==> src/rtl/async2sync_bridge.sv <==
// -----------------------------------------------------------------------------
// async2sync_bridge
//
// Consumer stage that sits directly behind a join/Muller reduction. It accepts
// the merged 4-phase bundled-data request (req_in + data_in), returns the
// acknowledge, and re-times each item into a clocked valid/ready stream.
// It also counts fully completed 4-phase cycles and raises a sticky flag when
// upstream withdraws a request before it has been acknowledged.
//
// Configuration macro:
//   A2S_SYNC3_EN  - when defined, req_in goes through a 3-flop synchronizer
//                   instead of 2. Each request edge then takes one clock
//                   longer to reach the FSM. Nothing else changes.
//
// Parameters:
//   width      - bundled data width
//   cnt_width  - width of the completed-transfer counter (wraps silently)
//
// Ports:
//   clk        in   system clock, rising edge
//   rst        in   asynchronous reset, active-low
//   req_in     in   4-phase request from upstream
//   ack_in     out  4-phase acknowledge to upstream (straight from a flop)
//   data_in    in   bundled data, stable while req_in=1
//   dout       out  captured data for the synchronous consumer
//   valid      out  dout valid
//   ready      in   consumer accepts dout when valid&ready at a clk edge
//   xfer_cnt   out  number of completed 4-phase cycles, modulo 2^cnt_width
//   proto_err  out  sticky protocol-violation flag, cleared only by rst
// -----------------------------------------------------------------------------
module async2sync_bridge #(
   parameter int width     = 8,
   parameter int cnt_width = 16
) (
   input  logic                 clk,
   input  logic                 rst,
   input  logic                 req_in,
   output logic                 ack_in,
   input  logic [width-1:0]     data_in,
   output logic [width-1:0]     dout,
   output logic                 valid,
   input  logic                 ready,
   output logic [cnt_width-1:0] xfer_cnt,
   output logic                 proto_err
);

`ifdef A2S_SYNC3_EN
   localparam int sync_len = 3;
`else
   localparam int sync_len = 2;
`endif

   localparam logic [cnt_width-1:0] cnt_one = {{(cnt_width-1){1'b0}}, 1'b1};

   typedef enum logic [1:0] {
      IDLE  = 2'b00,
      VALID = 2'b01,
      ACK   = 2'b10
   } state_t;

   logic [sync_len-1:0]  sync_r;
   logic                 req_s;

   state_t               state_r;
   state_t               state_nxt_s;
   logic [width-1:0]     dout_r;
   logic [width-1:0]     dout_nxt_s;
   logic                 valid_r;
   logic                 valid_nxt_s;
   logic                 ack_r;
   logic                 ack_nxt_s;
   logic [cnt_width-1:0] cnt_r;
   logic [cnt_width-1:0] cnt_nxt_s;
   logic                 err_r;
   logic                 err_nxt_s;

   // req_in synchronizer shift chain; the last stage is the only copy the FSM sees
   always_ff @(posedge clk or negedge rst) begin
      if (!rst) begin
         sync_r <= {sync_len{1'b0}};
      end else begin
         sync_r <= {sync_r[sync_len-2:0], req_in};
      end
   end

   assign req_s = sync_r[sync_len-1];

   // State and output registers; every output comes straight from a flop
   always_ff @(posedge clk or negedge rst) begin
      if (!rst) begin
         state_r <= IDLE;
         dout_r  <= {width{1'b0}};
         valid_r <= 1'b0;
         ack_r   <= 1'b0;
         cnt_r   <= {cnt_width{1'b0}};
         err_r   <= 1'b0;
      end else begin
         state_r <= state_nxt_s;
         dout_r  <= dout_nxt_s;
         valid_r <= valid_nxt_s;
         ack_r   <= ack_nxt_s;
         cnt_r   <= cnt_nxt_s;
         err_r   <= err_nxt_s;
      end
   end

   // Next-state and next-output logic of the 4-phase to valid/ready FSM
   always_comb begin
      state_nxt_s = state_r;
      dout_nxt_s  = dout_r;
      valid_nxt_s = valid_r;
      ack_nxt_s   = ack_r;
      cnt_nxt_s   = cnt_r;
      err_nxt_s   = err_r;

      case (state_r)
         IDLE: begin
            // By the time req_s is seen, data_in has been stable for at
            // least the synchronizer depth, so sampling it here is safe.
            if (req_s) begin
               dout_nxt_s  = data_in;
               valid_nxt_s = 1'b1;
               state_nxt_s = VALID;
            end else begin
               valid_nxt_s = 1'b0;
               ack_nxt_s   = 1'b0;
            end
         end
         VALID: begin
            // A withdrawn request takes priority over a simultaneous ready:
            // the item is dropped unacknowledged and the count is untouched.
            if (!req_s) begin
               err_nxt_s   = 1'b1;
               valid_nxt_s = 1'b0;
               state_nxt_s = IDLE;
            end else if (ready) begin
               valid_nxt_s = 1'b0;
               ack_nxt_s   = 1'b1;
               state_nxt_s = ACK;
            end else begin
               valid_nxt_s = 1'b1;
            end
         end
         ACK: begin
            // Return-to-zero phase; the transfer only counts once it is over.
            if (!req_s) begin
               ack_nxt_s   = 1'b0;
               cnt_nxt_s   = cnt_r + cnt_one;
               state_nxt_s = IDLE;
            end else begin
               ack_nxt_s   = 1'b1;
            end
         end
         default: begin
            state_nxt_s = IDLE;
            valid_nxt_s = 1'b0;
            ack_nxt_s   = 1'b0;
         end
      endcase
   end

   assign ack_in    = ack_r;
   assign dout      = dout_r;
   assign valid     = valid_r;
   assign xfer_cnt  = cnt_r;
   assign proto_err = err_r;

endmodule

==> config.mk <==
export PLATFORM = asap7
export DESIGN_NAME = async2sync_bridge
export DESIGN_NICKNAME = d
export VERILOG_FILES = /design/src/rtl/async2sync_bridge.sv
export SDC_FILE = /design/constraint.sdc
export NUM_CORES = 1
export LEC_CHECK = 0
export BUFFER_PORTS_ARGS = -buffer_cell BUFx2_ASAP7_75t_R
export CELL_PAD_IN_SITES_DETAIL_PLACEMENT = 1
export CELL_PAD_IN_SITES_GLOBAL_PLACEMENT = 1
export CORE_ASPECT_RATIO = 1.4
export CORE_UTILIZATION = 39
export CORNER = WC
export DETAILED_ROUTE_END_ITERATION = 12
export PLACE_DENSITY_LB_ADDON = 0.1
export SLEW_MARGIN = 10
export SYNTH_ARGS = -nofsm -noshare
export SYNTH_HDL_FRONTEND = slang
export SYNTH_SLANG_ARGS = --single-unit
==> constraint.sdc <==
# times in ps, capacitances in fF
create_clock -name clk -period 355 [get_ports clk]
set_input_delay 53.25 -clock clk [delete_from_list [all_inputs] [get_ports clk]]
set_output_delay 53.25 -clock clk [all_outputs]
set_load 3 [all_outputs]
==> results.json, run 1 <==
{
  "synth_commonest_cells": "DFFASRHQNx1, INVx1, AO21x1, NOR2x1, XNOR2x2",
  "vias_per_cell": 4.99,
  "worst-slew-pin-transition_ps": 207,
  "r2r_cells": 5,
  "routed_wl_um": 427,
  "dpl_worst_slack_ps": -30.9,
  "drt-initial-drc-count": 36,
  "cts_tree": "built",
  "cts_buffer_depth": 2,
  "track_usage_pct": 6.48,
  "fin_ws_ps": -34.8,
  "syn_inst": 137,
  "cp-start-kind": "flop",
  "ant_nets": 0,
  "yosysTopAreaCell": "DFFASRHQNx1",
  "overflow": 0,
  "maxCapViolCount": 0,
  "design_area_um2": 29.9,
  "ff2ff_setup_slack_ps": -35,
  "powerDensity_nw_per_um2": 6140,
  "ys_async_sr_fraction_pct": 100,
  "crit_path_cell_trace": "INVx3, OR5x2, BUFx3, OR5x1, XNOR2x1",
  "vdd_ir_drop_max_v": 0.00148,
  "vias": 1508,
  "cts.sink_count": 31,
  "final_core_util_pct": 55.7,
  "clk_latency_ps": 75,
  "slew_viol_final": 0,
  "finalSetupViolCount": 11,
  "use_m4_pct": 2.64,
  "required_ps": 400,
  "synth_top_area_share_pct": 55.0,
  "clk_pin_slew_ps": 45,
  "areaGrowthSynthToFinish_pct": 39.8,
  "synth.distinct_cells": 23,
  "placed_area_um2": 28.2,
  "outcome": "finished, violations left",
  "max_freq_mhz": 2570,
  "yosysWarnings": 1,
  "busiest_layer": "M3",
  "finalPower_uw": 183,
  "end_kind": "flop",
  "cts_max_level": 2,
  "seqCellArea_um2": 11.8,
  "rr_endpoint": "xfer_cnt[12]",
  "grt_setup_unrepaired": "yes",
  "synthTopCellsByArea": "DFFASRHQNx1, XNOR2x2, INVx1",
  "numPortBuffers": 38,
  "grt_pass1_wl_um": 709,
  "root_buffer": "BUFx2",
  "synth.avg_cell_area_um2": 0.156,
  "nNetsFinal": 249,
  "post_drt_wl_per_cell_um": 1.41,
  "worstPathArrival_ps": 435,
  "io_pins": 39,
  "path_delay_family": "simple AND/OR/NAND/NOR gates",
  "initial_utilization_pct": 39.8,
  "synth_ff_type": "DFFASRHQNx1",
  "grt_pass1_vias": 1581,
  "grt.m2_usage_pct": 11.9,
  "grt.m3_usage_pct": 14.1,
  "first_pass_iters": 2,
  "hp-class": "in -> async",
  "core_region_area_um2": 53.7,
  "finalClockSkew_ps": 6.84,
  "holdWs_ps": 10.7,
  "critPathSlowestCell": "OR5x2",
  "drc": 0,
  "syn-cell-area_um2": 21.4,
  "cts_buffers": 5,
  "multiInputGateArea_um2": 7.55,
  "dp.final_hpwl_um": 326,
  "max_slew_margin_pct": 35.3,
  "violations": "setup timing",
  "die_w_um": 8.26,
  "hold_viol_final": 0,
  "die_height_um": 10.8,
  "period_needed_ps": 390,
  "fill_cells": 404,
  "antenna_cells": 0,
  "timing.final.crit_share_pct": 110,
  "r2r_start": "sync_r[1]",
  "cp_max_fo": 7,
  "critPathMaxStageDelay_ps": 103,
  "synth.most_common_cell": "DFFASRHQNx1",
  "fp.dieArea_um2": 88.8,
  "synth-seq-cells": 31,
  "globalplace.congestion": 0.509,
  "power_leakage_uw": 0.304,
  "ys_seq_area_share_pct": 55.0,
  "rows": 32,
  "grt_start_max_net_pins": 32,
  "setup.worst_path.class": "reg -> reg",
  "drive_above_1_share_pct": 42.9,
  "path_buf_inv": 2
}
[cell usage in the layout, fill, tap and decap left out, drive strengths merged]
cell type   n
AO21       10
XNOR2      16
NAND2       2
OR2         2
DFFASRHQN  31
AND2        1
INV        32
AO32        1
OA211       1
OR3         7
OR5         9
BUF        78
NOR2       10
OA21        1
OR4         4
TIEHI      31
AND3        2
[worst register-to-register path, stage by stage (launching register included)]
cell,delay [ps]
DFFASRHQNx1,100
INVx3,15
OR5x2,103
BUFx3,42
OR5x1,80
XNOR2x1,22
[flip-flops by register name, summed over array words and instances, names as in the netlist]
| name | count |
|---|---|
| dout | 8 |
| ack_in | 1 |
| valid | 1 |
| sync_r | 2 |
| xfer_cnt | 16 |
| state_r | 2 |
| proto_err | 1 |
[timing repair]
item / in CTS / in global routing
hold buffers: 4 / 6
setup endpoints to repair: 13 / 15
resized for setup: 1 / 1
setup buffers: 3 / 0
hold endpoints to repair: 3 / 6
pin swaps: 4 / 0
[stage by stage]
step,setup TNS [ps],instances
after floorplan,-347,167
after global placement,-251,281
after detailed placement,-279,281
after CTS,-329,296
after global routing,-407,302
final,-317,302
[cell families after synthesis]
kind of cell,Yosys count,share of synthesized area (%)
buffers and inverters,39,9.48
other,1,0.205
xor gates and xnor gates,16,12.5
DFF,31,55.0
and+or+nand+nor,37,17.2
AOI/OAI and AO/OA,13,5.66
[power by group]
group	leakage, uW	internal [uW]	switching [uW]
sequential	0.0653	68.9	5.46
clock	0.0108	24.6	26.0
combinational	0.228	26.3	31.8
total	0.304	120	63.3
[final cells by class]
class | count | share of cell area, %
well taps | 64 | 6.25
multi-input cells | 66 | 25.3
inverters | 32 | 4.83
tie cells | 31 | 4.54
clock buffers | 8 | 2.39
repair buffers | 70 | 17.4
flip-flops and latches | 31 | 39.3
[worst max path at each step]
stage               start           end  slack [ps]  depth (start not counted)
3_3_place_gp    sync_r[1]   xfer_cnt[9]         -27                          5
2_1_floorplan  state_r[0]  xfer_cnt[12]         -36                          5
6_report        sync_r[1]  xfer_cnt[12]         -35                          5
4_1_cts         sync_r[1]  xfer_cnt[12]         -37                          5
5_1_grt         sync_r[1]  xfer_cnt[13]         -44                          5
3_5_place_dp    sync_r[1]  xfer_cnt[12]         -31                          5
[metal layers]
layer,wire length [um],share of wire [%]
M2,151,35
M3,229,54
M4,28,6.6
M5,18,4.2
M6,0,0
M7,0,0
No activity file was read; power rests on OpenSTA's default activity.
==> run 2, diff against run 1 <==
--- a/config.mk
+++ b/config.mk
@@ -12,7 +12,7 @@
 export CORE_UTILIZATION = 39
 export CORNER = WC
 export DETAILED_ROUTE_END_ITERATION = 12
-export PLACE_DENSITY_LB_ADDON = 0.1
+export PLACE_DENSITY = 0.82
 export SLEW_MARGIN = 10
 export SYNTH_ARGS = -nofsm -noshare
 export SYNTH_HDL_FRONTEND = slang
==> results.json, run 2 (synthesized netlist as in run 1, its figures left out) <==
{
  "worst-slew-pin-transition_ps": 208,
  "dpl_worst_slack_ps": -33.3,
  "cp-start-kind": "flop",
  "dp.final_hpwl_um": 315,
  "setup.worst_path.class": "reg -> reg",
  "finalSetupViolCount": 12,
  "cp_max_fo": 8,
  "vdd_ir_drop_max_v": 0.00119,
  "cts_tree": "built",
  "finalPower_uw": 187,
  "mostFrequentLayoutCell": "BUFx2",
  "grt_start_max_net_pins": 32,
  "powerDensity_nw_per_um2": 6160,
  "timing.final.crit_share_pct": 114,
  "nNetsFinal": 252,
  "globalplace.congestion": 0.509,
  "vias": 1534,
  "worstPathArrival_ps": 449,
  "hold_viol_final": 0,
  "r2r_cells": 5,
  "slew_viol_final": 0,
  "route.m4.wl_um": 35,
  "outcome": "finished, violations left",
  "max_slew_margin_pct": 35.0,
  "vias_per_cell": 5.05,
  "grt_pass1_wl_um": 699,
  "io_pins": 39,
  "final_cell_mix": "BUFx2, DFFASRHQNx1, TIEHIx1, INVx1",
  "fp.dieArea_um2": 88.8,
  "grt_pass1_vias": 1558,
  "numPortBuffers": 38,
  "holdWs_ps": 11.3,
  "die_w_um": 8.26,
  "clk_pin_slew_ps": 46,
  "die_height_um": 10.8,
  "max_freq_mhz": 2470,
  "clk_latency_ps": 76,
  "cts_buffers": 5,
  "finalClockSkew_ps": 8.01,
  "cts_buffer_depth": 2,
  "first_pass_iters": 3,
  "period_needed_ps": 404,
  "m3_length_um": 239,
  "drive_above_1_share_pct": 43.8,
  "cts.sink_count": 31,
  "track_usage_pct": 6.37,
  "power_leakage_uw": 0.321,
  "ff2ff_setup_slack_ps": -49,
  "intPower_uw": 123,
  "largest_reg_flops": 16,
  "maxCapViolCount": 0,
  "rows": 32,
  "end_kind": "flop",
  "routed_wl_um": 444,
  "clockPowerShare_pct": 28.5,
  "antenna_cells": 0,
  "p_seq_share_pct": 40.1,
  "areaGrowthSynthToFinish_pct": 41.7,
  "drc": 0,
  "r2r_start": "state_r[0]",
  "initial_utilization_pct": 39.8,
  "drt-m2-wl_um": 147,
  "root_buffer": "BUFx2",
  "crit_start": "state_r[0]",
  "grt_setup_unrepaired": "yes",
  "required_ps": 400,
  "p_comb_share_pct": 31.4,
  "rr_endpoint": "xfer_cnt[9]",
  "cts_max_level": 2,
  "sw_frac_of_total_pct": 33.8,
  "post_drt_wl_per_cell_um": 1.46,
  "fin_ws_ps": -49.1,
  "switchingPower_uw": 63.1,
  "core_region_area_um2": 53.7,
  "ant_nets": 0,
  "drt-initial-drc-count": 27,
  "overflow": 0,
  "hp-class": "in -> async",
  "violations": "setup timing"
}
-- run 2: critical path: stages (launching register included) --
cell and delay (ps):
DFFASRHQNx1 103, INVx2 18, OR5x2 109, BUFx3 46, OR4x2 75, XNOR2x1 20
-- run 2: cell type report --
type	count	area (um2)
Sequential cell	31	11.8
Clock buffer	7	0.744
Timing Repair Buffer	73	5.55
Tie cell	31	1.36
Inverter	32	1.46
Tap cell	64	1.87
Fill cell	400	23.4
Multi-Input combinational cell	66	7.55
-- run 2: per-layer routing --
| metal | share of wire (%) | vias up | global-route usage (%) |
|---|---|---|---|
| M7 | 0 | - | 0 |
| M6 | 0 | 0 | 0 |
| M5 | 5.0 | 0 | 3.76 |
| M4 | 7.9 | 20 | 2.64 |
| M3 | 54 | 67 | 13.4 |
| M2 | 33 | 854 | 11.5 |
| M1 | - | 593 | - |
-- run 2: repair_timing --
action | in CTS | in global routing
pin swaps | 3 | 7
gates resized for setup | 2 | 3
setup endpoints to repair | 13 | 13
endpoints found under the hold margin | 1 | 8
setup buffers | 3 | 4
hold buffers | 2 | 8
-- run 2: metrics by stage --
step                      area (um2)  instances  setup TNS, ps  util, %
after detailed placement        28.2        281           -288     52.6
final                           30.3        304           -517     56.4
after global placement          28.2        281           -260     52.6
after CTS                       29.4        293           -395     54.8
after floorplan                 22.7        167           -347        -
after global routing            30.3        304           -607     56.4
-- run 2: power groups by stage --
stage / clock network, uW / registers (uW) / logic (uW)
after floorplan: 0 / 77.5 / 35.2
after global placement: 0 / 79.0 / 52.0
after detailed placement: 0 / 79.3 / 52.9
after CTS: 54.4 / 74.6 / 57.5
after global routing: 56.8 / 75.1 / 62.3
final: 53.1 / 74.7 / 58.7
-- run 2: worst max path at each step --
stage	to	slack, ps	depth (start not counted)
finish	xfer_cnt[9]	-49	5
floorplan	xfer_cnt[12]	-36	5
global route	xfer_cnt[13]	-58	5
CTS	xfer_cnt[13]	-42	5
detailed placement	xfer_cnt[5]	-33	5
global placement	xfer_cnt[5]	-31	5
==> run 3, diff against run 2 <==
--- a/config.mk
+++ b/config.mk
@@ -9,10 +9,12 @@
 export CELL_PAD_IN_SITES_DETAIL_PLACEMENT = 1
 export CELL_PAD_IN_SITES_GLOBAL_PLACEMENT = 1
 export CORE_ASPECT_RATIO = 1.4
-export CORE_UTILIZATION = 39
+export CORE_UTILIZATION = 40
 export CORNER = WC
+export CTS_BUF_LIST = BUFx2_ASAP7_75t_R
+export CTS_CLUSTER_SIZE = 16
 export DETAILED_ROUTE_END_ITERATION = 12
-export PLACE_DENSITY = 0.82
+export PLACE_DENSITY = 0.84
 export SLEW_MARGIN = 10
 export SYNTH_ARGS = -nofsm -noshare
 export SYNTH_HDL_FRONTEND = slang
==> results.json, run 3 (synthesized netlist as in run 1, its figures left out) <==
{
  "drive_above_1_share_pct": 42.9,
  "nNetsFinal": 251,
  "routed_wl_um": 446,
  "grt_start_max_net_pins": 32,
  "clk_latency_ps": 73,
  "tns_ps": -258,
  "outcome": "finished, violations left",
  "setup.worst_path.class": "reg -> reg",
  "holdWs_ps": 7.59,
  "clk_pin_slew_ps": 39,
  "cts_buffers": 5,
  "hp-class": "in -> reg",
  "cp-start-kind": "flop",
  "cts_buffer_depth": 2,
  "vias": 1527,
  "powerDensity_nw_per_um2": 5810,
  "violations": "setup timing",
  "p_comb_share_pct": 35.3,
  "die_w_um": 8.18,
  "required_ps": 400,
  "slew_viol_final": 0,
  "power_leakage_uw": 0.309,
  "rows": 31,
  "numPortBuffers": 38,
  "fill_cells": 397,
  "dp.final_hpwl_um": 321,
  "ff2ff_setup_slack_ps": -27,
  "vdd_ir_drop_max_v": 0.000982,
  "die_height_um": 10.6,
  "maxCapViolCount": 0,
  "drt-initial-drc-count": 9,
  "multiInputGateArea_um2": 7.73,
  "largest_reg_flops": 16,
  "track_usage_pct": 6.78,
  "seqCellArea_um2": 11.8,
  "grt_pass1_wl_um": 730,
  "drc": 0,
  "antenna_cells": 0,
  "finalClockSkew_ps": 6.09,
  "vias_per_cell": 5.09,
  "worst-slew-pin-transition_ps": 205,
  "finalNonFillerCells": 300,
  "initial_utilization_pct": 41.8,
  "final_cell_mix": "BUFx2, DFFASRHQNx1, TIEHIx1, INVx1, AO21x1",
  "mostFrequentLayoutCell": "BUFx2",
  "clockPowerShare_pct": 21.3,
  "timing.final.crit_share_pct": 108,
  "core_region_area_um2": 51.1,
  "end_kind": "flop",
  "hold_viol_final": 0,
  "worstPathArrival_ps": 427,
  "ant_nets": 0,
  "cts_max_level": 2,
  "io_pins": 39,
  "cts.sink_count": 31,
  "intPower_uw": 111,
  "finalSetupViolCount": 12,
  "placed_area_um2": 28.0,
  "areaGrowthSynthToFinish_pct": 40.1,
  "cp_max_fo": 5,
  "max_slew_margin_pct": 36.1,
  "first_pass_iters": 3,
  "post_drt_wl_per_cell_um": 1.49,
  "switchingPower_uw": 63.0,
  "grt_pass1_vias": 1581,
  "dp.cells": 278,
  "fp.dieArea_um2": 87.1,
  "design_area_um2": 29.9,
  "fin_ws_ps": -27.4,
  "p_seq_share_pct": 43.4,
  "max_freq_mhz": 2610,
  "period_needed_ps": 382,
  "overflow": 0,
  "globalplace.congestion": 0.500,
  "grt_setup_unrepaired": "yes",
  "cts_tree": "built",
  "root_buffer": "BUFx2",
  "final_core_util_pct": 58.6,
  "sw_frac_of_total_pct": 36.2
}
[run 3: path summary, 6_finish.rpt]
path                              from           end  depth (start not counted)
max reg2reg                xfer_cnt[1]  xfer_cnt[12]                          4
max                        xfer_cnt[1]  xfer_cnt[12]                          4
max in group asynchronous          rst  xfer_cnt[14]                          1
min in group asynchronous          rst     sync_r[0]                          1
min                         data_in[7]       dout[7]                          2
min reg2reg                  sync_r[0]     sync_r[1]                          1
[run 3: power by group through the flow]
stage | clock network [uW] | logic, uW | registers [uW]
final | 37.1 | 61.5 | 75.5
after global routing | 41.2 | 64.8 | 76.3
after CTS | 38.2 | 60.1 | 75.5
after detailed placement | 0 | 52.4 | 79.4
after global placement | 0 | 51.8 | 79.2
after floorplan | 0 | 35.2 | 77.5
[run 3: per-layer routing]
| metal | track usage, % | wire, um | vias to the layer above |
|---|---|---|---|
| M7 | 0 | 0 | - |
| M6 | 0 | 0 | 0 |
| M5 | 3.34 | 21 | 0 |
| M1 | - | - | 596 |
| M3 | 15.5 | 242 | 72 |
| M4 | 3.22 | 33 | 23 |
| M2 | 11.1 | 148 | 836 |
[run 3: final cells by class]
| class | count | share of cell area (%) |
|---|---|---|
| Clock buffer | 6 | 1.46 |
| Tap cell | 62 | 6.04 |
| Inverter | 32 | 4.82 |
| Multi-Input combinational cell | 67 | 25.8 |
| Tie cell | 31 | 4.53 |
| Sequential cell | 31 | 39.2 |
| Timing Repair Buffer | 71 | 18.1 |
[run 3: what timing repair did]
item / CTS / global route
setup buffers: 5 / 2
endpoints found under the setup margin: 15 / 15
gates resized for setup: 5 / 2
gates cloned: 1 / 0
hold buffers: 1 / 7
endpoints found under the hold margin: 1 / 7
pin swaps: 9 / 5
[run 3: critical path: stages, from the launching register on]
cell	delay, ps
DFFASRHQNx1	106
BUFx3	39
OR5x1	98
OR5x1	89
XNOR2x1	21
[run 3: through the flow]
step	power [uW]	setup WS, ps
2_1_floorplan	113	-35.6
3_3_place_gp	131	-28.2
3_5_place_dp	132	-32.3
4_1_cts	174	-30.2
5_1_grt	182	-36.6
6_report	174	-27.4
